--- src/rtl/uart_pkg.sv ---
// Shared UART types and default widths for the TX scheduler, sync FIFO
// and bit serialiser.
package uart_pkg;

    localparam int DWIDTH_DEF = 8;
    localparam int GAP_W_DEF  = 8;
    localparam int CNT_W_DEF  = 16;

    typedef enum logic [2:0] {
        IDLE,
        POP,
        FETCH,
        START,
        BUSY,
        GAP
    } tx_sched_state_t;

endpackage

--- src/rtl/uart_tx_sched.sv ---
// TX frame scheduler: FIFO pop -> serialiser start, inter-frame gap, flush.
// Optional CTS gating is enabled by defining UART_TX_CTS_EN.
module uart_tx_sched
    import uart_pkg::*;
#(
    parameter int DWIDTH = DWIDTH_DEF,
    parameter int GAP_W  = GAP_W_DEF,
    parameter int CNT_W  = CNT_W_DEF
) (
    input  logic              sys_clk,
    input  logic              sys_rstn,
`ifdef UART_TX_CTS_EN
    input  logic              cts_n,
`endif
    input  logic              tx_enable,
    input  logic              tx_flush,
    input  logic [GAP_W-1:0]  gap_cycles,
    input  logic              fifo_empty,
    input  logic [DWIDTH-1:0] fifo_out,
    output logic              fifo_pop,
    output logic              fifo_reset,
    input  logic              tx_busy,
    output logic              tx_start,
    output logic [DWIDTH-1:0] tx_data,
    output logic              sched_idle,
    output logic [CNT_W-1:0]  frames_sent
);

    tx_sched_state_t  state;
    logic [GAP_W-1:0] gap_cnt;
    logic             cts_ok;
    logic             can_start;

`ifdef UART_TX_CTS_EN
    logic [1:0] cts_sync;

    always_ff @(posedge sys_clk) begin
        if (!sys_rstn) begin
            cts_sync <= 2'b11;
        end else begin
            cts_sync <= {cts_sync[0], cts_n};
        end
    end

    assign cts_ok = ~cts_sync[1];
`else
    assign cts_ok = 1'b1;
`endif

    // Hold off while a FIFO reset is pending so we never pop a dying entry.
    assign can_start = tx_enable & ~fifo_empty & ~tx_busy
                     & ~tx_flush & ~fifo_reset & cts_ok;

    assign sched_idle = (state == IDLE) & ~tx_busy;

    always_ff @(posedge sys_clk) begin
        if (!sys_rstn) begin
            state       <= IDLE;
            gap_cnt     <= '0;
            fifo_pop    <= 1'b0;
            fifo_reset  <= 1'b0;
            tx_start    <= 1'b0;
            tx_data     <= '0;
            frames_sent <= '0;
        end else begin
            fifo_pop   <= 1'b0;
            tx_start   <= 1'b0;
            fifo_reset <= tx_flush;
            unique case (state)
                IDLE: begin
                    if (can_start) begin
                        state    <= POP;
                        fifo_pop <= 1'b1;
                    end
                end
                POP: begin
                    state <= tx_flush ? IDLE : FETCH;
                end
                FETCH: begin
                    if (tx_flush) begin
                        state <= IDLE;
                    end else begin
                        tx_data     <= fifo_out;
                        tx_start    <= 1'b1;
                        frames_sent <= frames_sent + 1'b1;
                        state       <= START;
                    end
                end
                START: begin
                    state <= BUSY;
                end
                BUSY: begin
                    if (!tx_busy) begin
                        if (gap_cycles == '0) begin
                            state <= IDLE;
                        end else begin
                            gap_cnt <= gap_cycles;
                            state   <= GAP;
                        end
                    end
                end
                GAP: begin
                    if (gap_cnt <= 1) begin
                        gap_cnt <= '0;
                        state   <= IDLE;
                    end else begin
                        gap_cnt <= gap_cnt - 1'b1;
                    end
                end
                default: begin
                    state <= IDLE;
                end
            endcase
        end
    end

endmodule
--- config.mk ---
export PLATFORM = ihp-sg13g2
export DESIGN_NAME = uart_tx_sched
export DESIGN_NICKNAME = d
export VERILOG_FILES = /design/src/rtl/uart_pkg.sv /design/src/rtl/uart_tx_sched.sv
export SDC_FILE = /design/constraint.sdc
export NUM_CORES = 1
export LEC_CHECK = 0
export ABC_AREA = 0
export ABC_CLOCK_PERIOD_IN_PS = 2000
export BUFFER_PORTS_ARGS = -buffer_cell sg13g2_buf_2
export CAP_MARGIN = 5
export CORE_ASPECT_RATIO = 2
export CORE_MARGIN = 35
export CORE_UTILIZATION = 45
export DETAILED_ROUTE_END_ITERATION = 10
export PLACE_DENSITY = 0.79
export SLEW_MARGIN = 20
export SYNTH_ARGS = -nofsm -noshare
export SYNTH_HDL_FRONTEND = slang
export SYNTH_SLANG_ARGS = --single-unit
export TNS_END_PERCENT = 1
--- constraint.sdc ---
create_clock -name sys_clk -period 2 [get_ports sys_clk]
set_input_delay 0.2 -clock sys_clk [delete_from_list [all_inputs] [get_ports sys_clk]]
set_output_delay 0.2 -clock sys_clk [all_outputs]
set_load 0.03 [all_outputs]
# Yosys cells after proc, flatten, opt, wreduce, memory -nomap -nowiden
# Index checks and enable logic that the tools add are counted.
# Widths: inputs -> output; s select.
# classes
n_mux	13
magnitude_cmp	1
n_addsub	2
n_eq_ne	9
n_reduce_logical	8
bitwise	9
# ops
operator	count
$mux 8	3
$pmux 3 s6	1
$add 16x1->16 const B	1
$pmux 8 s2	1
$mux 3	4
$le 8x1->1 const B	1
$logic_not 8->1	1
$ne 2x2->1 const B	4
$sub 8x1->8 const B	1
$eq 3x2->1 const B	2
$eq 3x3->1 const B	2
$reduce_and 2->1	3
$reduce_and 3->1	2
$and 1x1->1	5
$mux 2	2
$not 1->1	4
$eq 3x1->1 const B	1
$logic_not 3->1	1
$mux 1	2
$reduce_bool 2->1	1
# totals
out_inout_bits	28
regBits	38

# Logic depth before layout (Yosys ltp)
# Gate-level depths: netlist (run 1).
# logic_depth
word_depth	7
ltp_mapped	6

# Worst setup path after synthesis (run 1)
# Ideal clock, no wire load.
# synth_path
kind	input port to flip-flop
startpoint	in tx_flush
endpoint	reg frames_sent[7]
stages	6
setup_time_ns	0.122
path_slack_ns	0.881
t_arrival_ns	0.997
t_required_ns	1.878
path_buffers	1
path_cell_list	or2_1 > buf_2 > nor4_2 > nand4_1 > xor2_1 > nor2_1
# synth_via
elab_chain_len	2
# synth_lines
element	line_no	source
start, declared	uart_tx_sched.sv:16	input logic tx_flush,
$not 1->1 (no source line)	-	
$reduce_and 2->1 (no source line)	-	
end signal, assigned	uart_tx_sched.sv:85	frames_sent <= frames_sent + 1'b1;
end, declared	uart_tx_sched.sv:26	output logic [CNT_W-1:0] frames_sent
# Every way passes these cells.
# A chain may end at the register's enable or synchronous reset.

# Final worst setup path (run 1)
# layout_path
startpoint	reg state[2]
endpoint	reg frames_sent[7]
# layout_via
elab_chain_len	2
# layout_lines
element	line_no	source
start, declared	uart_tx_sched.sv:29	tx_sched_state_t state;
start signal, assigned	uart_tx_sched.sv:77	state <= tx_flush ? IDLE : FETCH;
$eq 3x2->1	uart_tx_sched.sv:69	unique case (state)
$reduce_and 2->1 (no source line)	-	
# Every way passes these cells.

==> metrics.cfg, run 1 <==
[clocking]
cts_buffers=9
root_buffer=buf_4
cts_resized=0
cts_buffer_depth=2
cts_tree=done
clock_latency_ps=230
cts_max_level=3
clock_sinks=38
ctsHoldBuffers=0
post-cts-setup-buffer-count=0
path_clk_slew_ps=40

[yosys]
ys_types=32
ys_warn_count=1
synth_comb_area_leader=simple AND/OR/NAND/NOR gates
ys_seq_area_share_pct=51.7
yosysTopAreaCellShare_pct=51.7
synth_xor_area_share_pct=6.85
yosys.area_share.simple_pct=27.5
yosysTopAreaCell=dfrbpq_1
synth_area_leaders=dfrbpq_1 52%, nand2_1 5.8%, nor2_1 5.4%
syn-cell-area_um2=3600
synth-compound-area-share_pct=10.5
synthMuxAreaShare_pct=0.504
yosys_register_bits=38
synth_flop_cell=dfrbpq_1
synth_cells=216
avgSynthCellArea_um2=16.7

[final_layout]
fin_util_pct=58.4
drive_gt1_share_pct=20.3
n_antenna_cell=0
nets=338
final_area_um2=4440
area_delta_synth_final_pct=23.3

[worst_setup_path]
r2r_start=state[2]$_SDFFE_PN0P_
worstSetupStartpointType=flip-flop
endpoint=frames_sent[7]$_SDFFE_PN0P_
crit_type=flip-flop to flip-flop
ff2ff_path_depth=5
end_kind=flip-flop
worstPathRequired_ps=2100
cp_max_fo=8
cp-startpoint=state[2]$_SDFFE_PN0P_
rrSetupSlack_ps=670
arrival_ps=1430
reg2reg_to=frames_sent[7]$_SDFFE_PN0P_

[routing]
drt_wl_total_um=7810
post-route-drc-count=0
wl_per_cell_um=24.7
drt_pass1_iterations=4
final_antenna_net_count=0
num_vias=1712
viasPerCell=5.42
drt_iter0_markers=75

[placed_design]
place_congestion=0.513
postPlaceCellArea_um2=4300
place_hpwl_um=6480
io_buffers=49

[timing]
fmax_mhz=753
drv_fanout=0
fin_crit_ps=1330
drv_slew=0
fin_setup_tns_ps=0
hold_viol=0
setup_violations=0
rsz0062_at_grt=no
max_slew_margin_pct=83.7
period_share_pct=66.4
fin_skew_ps=6.04
worst_pin_slew_ps=409

[floorplan]
coreArea_um2=7610
row_count=32
die_w_um=133
nWellTaps=0
fp.dieH_um=197
ios=50
start_util_pct=47.4
dieArea_um2=26200

[global_route]
grt-ovfl-total=0
grtUsageTotal_pct=4.20
grt_pass1_wl_um=11700
grt_start_max_net_pins=9
antenna_found_initial=0
grt_pass1_vias=1683

[power_and_ir_drop]
swShare_pct=14.4
cell_internal_pwr_uw=1220
peakVddDrop_v=0.00351
p_clk_share_pct=23.6
leakage_uw=0.211
seqPwrFrac_pct=72.4
combinationalPowerShare_pct=4.0
power.density_nw_per_um2=321
power.switching_uw=205

[outcome]
status=completed

[flow_run]
maxCapViolCount=0

[worst_hold_path]
hold_depth=2
hold_path_class=input pin to flip-flop

==> worst min-delay path by stage <==
stage | end | from
after floorplan | fifo_reset$_SDFF_PN0_ | tx_flush
after global placement | tx_data[4]$_SDFFE_PN0P_ | tx_data[4]$_SDFFE_PN0P_
after detailed placement | tx_data[3]$_SDFFE_PN0P_ | tx_data[3]$_SDFFE_PN0P_
after CTS | tx_data[2]$_SDFFE_PN0P_ | fifo_out[2]
after global routing | tx_data[6]$_SDFFE_PN0P_ | fifo_out[6]
final | fifo_reset$_SDFF_PN0_ | tx_flush
==> per-layer routing <==
layer / vias to the layer above / wire length [um] / GRT usage [%]
Metal3: 47 / 2710 / 5.09
Metal4: 0 / 228 / 0.0340
Metal1: 941 / - / -
Metal5: - / 0 / 0
Metal2: 724 / 4880 / 12.4
==> cells in the final DEF, fill, tap and decap left out, types with 4 or more instances in the layout <==
master and count:
buf_1 11, buf_4 9, or2_1 5, nand4_1 5
nor2b_1 4, nor3_1 6, buf_2 49, dfrbpq_1 38
nor2_1 27, a22oi_1 8, o21ai_1 9, a21oi_1 17
nand3_1 6, xnor2_1 5, nand2_1 29, and2_1 9
xor2_1 12, nand2b_1 4, tiehi 38, nor4_1 5
==> cells by family after synthesis <==
kind of cell           count (synthesis)
AND/OR/NAND/NOR                      112
AO/OA/AOI/OAI                         38
flip-flops                            38
XOR/XNOR                              17
buffers and inverters                  9
multiplexers                           1
other                                  1
==> metrics by stage <==
step	hold WS [ps]	setup WS, ps	total power (uW)	instances
after floorplan	287	881	1080	253
after global placement	286	729	1100	305
after detailed placement	292	661	1100	305
after CTS	128	691	1440	316
after global routing	117	571	1470	316
final	141	672	1430	316
==> power by group through the flow <==
stage	combinational, uW	clock [uW]	sequential [uW]
final	56.6	336	1030
after global routing	63.2	377	1030
after CTS	56.0	349	1030
after detailed placement	55.9	0	1040
after global placement	55.3	0	1040
after floorplan	29.3	0	1050
==> state kept, by name (all words and copies together), names as in the netlist <==
name and cells:
tx_data 8, fifo_reset 1, state 3, frames_sent 16, fifo_pop 1, gap_cnt 8
tx_start 1
==> synthesized netlist by cell type (3+ instances only) <==
master    instances
or2_1             5
a221oi_1          3
nor3_1            6
and3_1            3
a21oi_1          17
nor4_1            5
and2_1            9
nand2b_1          4
buf_1             4
xnor2_1           5
nand2_1          29
a22oi_1           8
nand4_1           5
nor2b_1           4
nand3_1           6
nor2_1           27
xor2_1           12
dfrbpq_1         38
o21ai_1           9
==> worst max-delay path, stage by stage, from the launching register on <==
cell	delay, ps
dfrbpq_1	230
or2_1	200
nor4_2	350
nand4_1	230
xor2_1	130
nor2_1	70
==> cell type report <==
| class | count | area, um^2 |
|---|---|---|
| tie | 38 | 276 |
| inverter | 1 | 5.44 |
| clock inverter | 2 | 10.9 |
| multi-input combinational | 168 | 1630 |
| sequential | 38 | 1860 |
| clock buffer | 9 | 131 |
| fill | 442 | 3160 |
| timing repair buffer | 60 | 524 |
Note: power is estimated with default switching activity, not from simulation.
==> run 2, diff against run 1 <==
--- a/config.mk
+++ b/config.mk
@@ -6,14 +6,14 @@
 export NUM_CORES = 1
 export LEC_CHECK = 0
 export ABC_AREA = 0
-export ABC_CLOCK_PERIOD_IN_PS = 2000
+export ABC_CLOCK_PERIOD_IN_PS = 1200
 export BUFFER_PORTS_ARGS = -buffer_cell sg13g2_buf_2
 export CAP_MARGIN = 5
 export CORE_ASPECT_RATIO = 2
 export CORE_MARGIN = 35
 export CORE_UTILIZATION = 45
 export DETAILED_ROUTE_END_ITERATION = 10
-export PLACE_DENSITY = 0.79
+export PLACE_DENSITY = 0.82
 export SLEW_MARGIN = 20
 export SYNTH_ARGS = -nofsm -noshare
 export SYNTH_HDL_FRONTEND = slang
==> constraint.sdc (replaced) <==
create_clock -name sys_clk -period 1.2 [get_ports sys_clk]
set_input_delay 0.12 -clock sys_clk [delete_from_list [all_inputs] [get_ports sys_clk]]
set_output_delay 0.12 -clock sys_clk [all_outputs]
set_load 0.03 [all_outputs]
==> metrics.cfg, run 2 (synthesized netlist as in run 1, its figures left out) <==
[worst_setup_path]
slowest_stage=nand3b_1
worstPathRequired_ps=1300  ; -800 ps
arrival_ps=1230  ; -200 ps
crit_type=flip-flop to flip-flop
path_common_cell=buf_1
cpPeakStageDelay_ps=200  ; -150 ps
end_kind=flip-flop
cp_max_fo=8  ; unchanged
worstSetupStartpointType=flip-flop
path_cells=buf_1 -> nand3b_1 -> buf_1 -> nor2_1 -> a22oi_1 -> or2_1 -> a21oi_1

[final_layout]
seqCellArea_um2=1860  ; unchanged
largest_reg_flops=16  ; unchanged
top_register=frames_sent
final_common_cell=buf_2
drive_gt1_share_pct=21.0  ; +0.78 points
top_regs=frames_sent: 16 flops, gap_cnt: 8 flops, tx_data: 8 flops
area_delta_synth_final_pct=26.8
fill_cells=444  ; +0.45%
multi_input_area_um2=1650  ; +1.2%
final_area_um2=4570  ; +2.8%
n_antenna_cell=0  ; unchanged
nets=350  ; +3.6%
final_cell_mix=50 x buf_2, 38 x dfrbpq_1, 38 x tiehi, 29 x nand2_1, 27 x nor2_1

[clocking]
cts_buffers=9  ; unchanged
path_clk_slew_ps=40  ; about the same
root_buffer=buf_4
cts_buffer_depth=2  ; unchanged
cts_max_level=3  ; unchanged
clock_sinks=38  ; unchanged
cts_tree=done
ctsHoldBuffers=0  ; unchanged
post-cts-setup-buffer-count=0  ; unchanged
cts_resized=0  ; unchanged
clock_latency_ps=230  ; about the same

[placed_design]
io_buffers=49  ; unchanged
place_congestion=0.510  ; -0.55%
postPlaceCellArea_um2=4410  ; +2.4%
place_hpwl_um=6700  ; +3.4%

[timing]
fin_setup_tns_ps=0  ; unchanged
fin_crit_ps=1130  ; -202 ps
drv_fanout=0  ; unchanged
worst_pin_slew_ps=245  ; -163 ps
fmax_mhz=888  ; +18%
drv_slew=0  ; unchanged
setup_violations=0  ; unchanged
period_share_pct=93.8  ; +27 points
hold_viol=0  ; unchanged
rsz0062_at_grt=yes
holdWs_ps=61.5  ; -79.6 ps
fin_skew_ps=4.13  ; -1.91 ps
max_slew_margin_pct=90.2  ; +6.5 points

[floorplan]
row_count=32  ; unchanged
coreArea_um2=7610  ; unchanged
fp.dieH_um=197  ; unchanged
dieArea_um2=26200  ; unchanged
start_util_pct=47.4  ; unchanged
die_w_um=133  ; unchanged
ios=50  ; unchanged
nWellTaps=0  ; unchanged

[routing]
drt_pass1_iterations=4  ; unchanged
drt_wl_total_um=7980  ; +2.1%
dr_wl_metal3_um=2580  ; -4.7%
final_antenna_net_count=0  ; unchanged
viasPerCell=5.39  ; -0.45%
wl_metal4_um=380  ; +67%
post-route-drc-count=0  ; unchanged
wl_metal2_um=5020  ; +2.9%
drt_iter0_markers=69  ; -8.0%
wl_per_cell_um=24.3  ; -1.6%
num_vias=1769  ; +3.3%

[worst_hold_path]
hold_path_class=input pin to flip-flop

[flow_run]
maxCapViolCount=0  ; unchanged

[global_route]
grt_pass1_wl_um=11600  ; -1.1%
grt-ovfl-total=0  ; unchanged
antenna_found_initial=0  ; unchanged
grt_start_max_net_pins=9  ; unchanged
grt_pass1_vias=1621  ; -3.7%
grtUsageTotal_pct=4.21  ; about the same

[power_and_ir_drop]
power.density_nw_per_um2=520  ; +62%
power.total_uw=2380  ; +67%
peakVddDrop_v=0.00907  ; +160%
leakage_uw=0.203  ; -3.6%

[outcome]
status=completed

-- run 2: cell count changes in the layout (fill, tap and decap cells not counted), sizes merged --
cell / delta
buf: +12
-- run 2: worst max-delay path: cells and delay by family, from the launching register on --
| kind | cells | cell delay (ps) |
|---|---|---|
| and+or+nand+nor | 3 | 380 |
| DFF | 1 | 190 |
| buffers and inverters | 2 | 300 |
| AOI/OAI and AO/OA | 2 | 130 |
-- run 2: through the flow --
stage | instances | setup WS, ps | util [%]
after global placement | 317 | 99.4 | 57.9
after floorplan | 253 | 83.8 | -
after detailed placement | 317 | 68.4 | 57.9
final | 328 | 74.4 | 60.0
after CTS | 328 | 41.9 | 59.8
after global routing | 328 | -16.7 | 60.0
-- run 2: power breakdown --
group | internal, uW | total [uW] | switching [uW]
clock network | 279 | 556 | 277
logic | 38.6 | 98.6 | 59.9
registers | 1720 | 1720 | 2.42
-- run 2: final timing paths --
| check | startpoint | endpoint | slack [ps] | depth (start not counted) |
|---|---|---|---|---|
| min reg2reg | tx_data[4]$_SDFFE_PN0P_ | tx_data[4]$_SDFFE_PN0P_ | 300 | 2 |
| max | state[0]$_SDFFE_PN0P_ | gap_cnt[4]$_SDFFE_PN0P_ | 70 | 7 |
| max reg2reg | state[0]$_SDFFE_PN0P_ | gap_cnt[4]$_SDFFE_PN0P_ | 70 | 7 |
| min | fifo_out[3] | tx_data[3]$_SDFFE_PN0P_ | 60 | 3 |
-- run 2: cell type report --
type,count,area share [%]
multi-input cells,168,36.2
flip-flops and latches,38,40.8
tie cells,38,6.04
repair buffers,72,13.8
clock inverters,2,0.238
inverters,1,0.119
clock buffers,9,2.86
-- run 2: layer usage --
metal	up-vias	GRT usage (%)	share of wire, %
Metal1	967	-	-
Metal2	742	12.9	63
Metal3	60	4.71	32
Metal4	0	0.102	4.8
Metal5	-	0	0
==> run 3, diff against run 2 <==
--- a/config.mk
+++ b/config.mk
@@ -14,6 +14,7 @@
 export CORE_UTILIZATION = 45
 export DETAILED_ROUTE_END_ITERATION = 10
 export PLACE_DENSITY = 0.82
+export SETUP_SLACK_MARGIN = 0.3
 export SLEW_MARGIN = 20
 export SYNTH_ARGS = -nofsm -noshare
 export SYNTH_HDL_FRONTEND = slang
==> metrics.cfg, run 3 (synthesized netlist as in run 1, its figures left out) <==
[worst_setup_path]
arrival_ps=1190  ; -40 ps
r2r_start=state[2]$_SDFFE_PN0P_
cp_max_fo=7  ; -1
worstSetupStartpointType=flip-flop
cp_top_family=simple AND/OR/NAND/NOR gates
reg2reg_to=frames_sent[13]$_SDFFE_PN0P_
worst-path-buf-inv=2  ; unchanged
cpPeakStageDelay_ps=180  ; -20 ps
ff2ff_path_depth=7  ; unchanged
worstPathRequired_ps=1300  ; about the same
path_cells=or2_1 -> buf_1 -> nor4_2 -> buf_8 -> nand4_1 -> xor2_1 -> nor2_1
crit_type=flip-flop to flip-flop
slowest_stage=dfrbpq_1
end_kind=flip-flop
rrSetupSlack_ps=110  ; +30 ps

[placed_design]
place_hpwl_um=6700  ; -0.11%
place_inst=317  ; unchanged
preCtsSetupSlack_ps=19.8  ; -48.5 ps
io_buffers=49  ; unchanged
place_congestion=0.513  ; +0.67%

[routing]
final_antenna_net_count=0  ; unchanged
drt_wl_total_um=8370  ; +4.8%
drt_iter0_markers=94  ; +36%
wl_per_cell_um=24.6  ; +1.1%
post-route-drc-count=0  ; unchanged
viasPerCell=5.35  ; -0.80%
num_vias=1819  ; +2.8%
drt_pass1_iterations=4  ; unchanged

[final_layout]
area_delta_synth_final_pct=30.5
largest_reg_flops=16  ; unchanged
nets=357  ; +2.0%
final_common_cell=buf_2
n_antenna_cell=0  ; unchanged
final_cell_mix=59 x buf_2, 38 x tiehi, 33 x dfrbpq_1, 29 x nand2_1, 26 x nor2_1
drive_gt1_share_pct=25.0  ; +4.0 points
top_register=frames_sent
top_regs=frames_sent: 16 flops, gap_cnt: 8 flops, tx_data: 8 flops
instances_no_fill=340  ; +3.7%

[timing]
fin_skew_ps=8.58  ; +4.46 ps
fin_crit_ps=1090  ; -33.3 ps
drv_fanout=0  ; unchanged
max_slew_margin_pct=88.7  ; -1.5 points
fmax_mhz=916  ; +3.1%
hold_viol=0  ; unchanged
drv_slew=0  ; unchanged
worst_pin_slew_ps=284  ; +38.5 ps
fin_setup_tns_ps=0  ; unchanged
setup_violations=0  ; unchanged
setup_slack_ps=108  ; +33.3 ps
holdWs_ps=59.1  ; -2.39 ps
rsz0062_at_grt=yes
period_share_pct=91.0  ; -2.8 points

[flow_run]
maxCapViolCount=0  ; unchanged

[floorplan]
row_count=32  ; unchanged
fp.dieH_um=197  ; unchanged
die_w_um=133  ; unchanged
start_util_pct=47.4  ; unchanged
coreArea_um2=7610  ; unchanged
nWellTaps=0  ; unchanged
dieArea_um2=26200  ; unchanged
ios=50  ; unchanged

[power_and_ir_drop]
leakage_uw=0.199  ; -1.7%
power.density_nw_per_um2=523  ; +0.48%
power.total_uw=2460  ; +3.4%
peakVddDrop_v=0.00474  ; -48%

[global_route]
grt_pass1_wl_um=12700  ; +10%
grt_pass1_vias=1783  ; +10%
grt_start_max_net_pins=9  ; unchanged
antenna_found_initial=0  ; unchanged
grtUsageTotal_pct=4.50  ; +0.29 points
grt-ovfl-total=0  ; unchanged

[worst_hold_path]
hold_depth=3  ; unchanged
hold_start=fifo_out[7]
hold_path_end=tx_data[7]$_SDFFE_PN0P_
hold_path_class=input pin to flip-flop

[clocking]
cts_tree=done
clock_sinks=38  ; unchanged
cts_max_level=3  ; unchanged
cts_buffers=9  ; unchanged
path_clk_slew_ps=40  ; about the same
clock_latency_ps=230  ; about the same
root_buffer=buf_4
cts_buffer_depth=2  ; unchanged

[outcome]
status=completed

run 3: cell count changes in the layout (fill, tap and decap cells not counted):
cell      change
buf_2         +9
nor2_1        -1
buf_8         +1
nor2_2        +1
dfrbpq_2      +5
buf_1         +2
dfrbpq_1      -5
run 3: layer usage:
metal,track usage (%),vias to the layer above,wire [um]
Metal5,0,-,0
Metal4,0,0,321
Metal3,5.43,65,2930
Metal2,13.4,771,5110
Metal1,-,983,-
run 3: worst min-delay path, stage by stage:
cell     delay, ps
buf_2           60
nand2_1         30
a21oi_1         50
run 3: through the flow:
stage               util (%)  cell area, um^2
floorplan                  -             3900
global placement        58.0             4410
detailed placement      58.0             4410
CTS                     61.6             4680
global route            61.8             4700
finish                  61.8             4700
run 3: worst max-delay path by stage:
stage | from | endpoint | slack, ps | cells past startpoint
2_1_floorplan | state[2]$_SDFFE_PN0P_ | frames_sent[15]$_SDFFE_PN0P_ | 110 | 6
3_3_place_gp | tx_flush | frames_sent[5]$_SDFFE_PN0P_ | 70 | 7
3_5_place_dp | tx_flush | frames_sent[15]$_SDFFE_PN0P_ | 20 | 6
4_1_cts | state[0]$_SDFFE_PN0P_ | frames_sent[3]$_SDFFE_PN0P_ | 120 | 7
5_1_grt | state[2]$_SDFFE_PN0P_ | gap_cnt[4]$_SDFFE_PN0P_ | 20 | 7
6_report | state[2]$_SDFFE_PN0P_ | frames_sent[13]$_SDFFE_PN0P_ | 110 | 7
run 3: final cells by class:
class                           instances  area [um^2]
Sequential cell                        38         1870
Clock inverter                          2         10.9
Clock buffer                           14          167
Timing Repair Buffer                   79          713
Multi-Input combinational cell        168         1660
Fill cell                             427         2910
Tie cell                               38          276
Inverter                                1         5.44
run 3: power by group:
group	total [uW]	internal (uW)	switching, uW
Sequential	1720	1720	2.96
Combinational	106	44.0	62.2
Clock	629	326	302
run 3: timing repair:
item | 4_1_cts | 5_1_grt
gates resized for setup | 9 | 2
setup buffers | 6 | 1
endpoints found under the setup margin | 35 | 35
hold buffers | 0 | 0
endpoints found under the hold margin | 0 | 0
pin swaps | 4 | 2
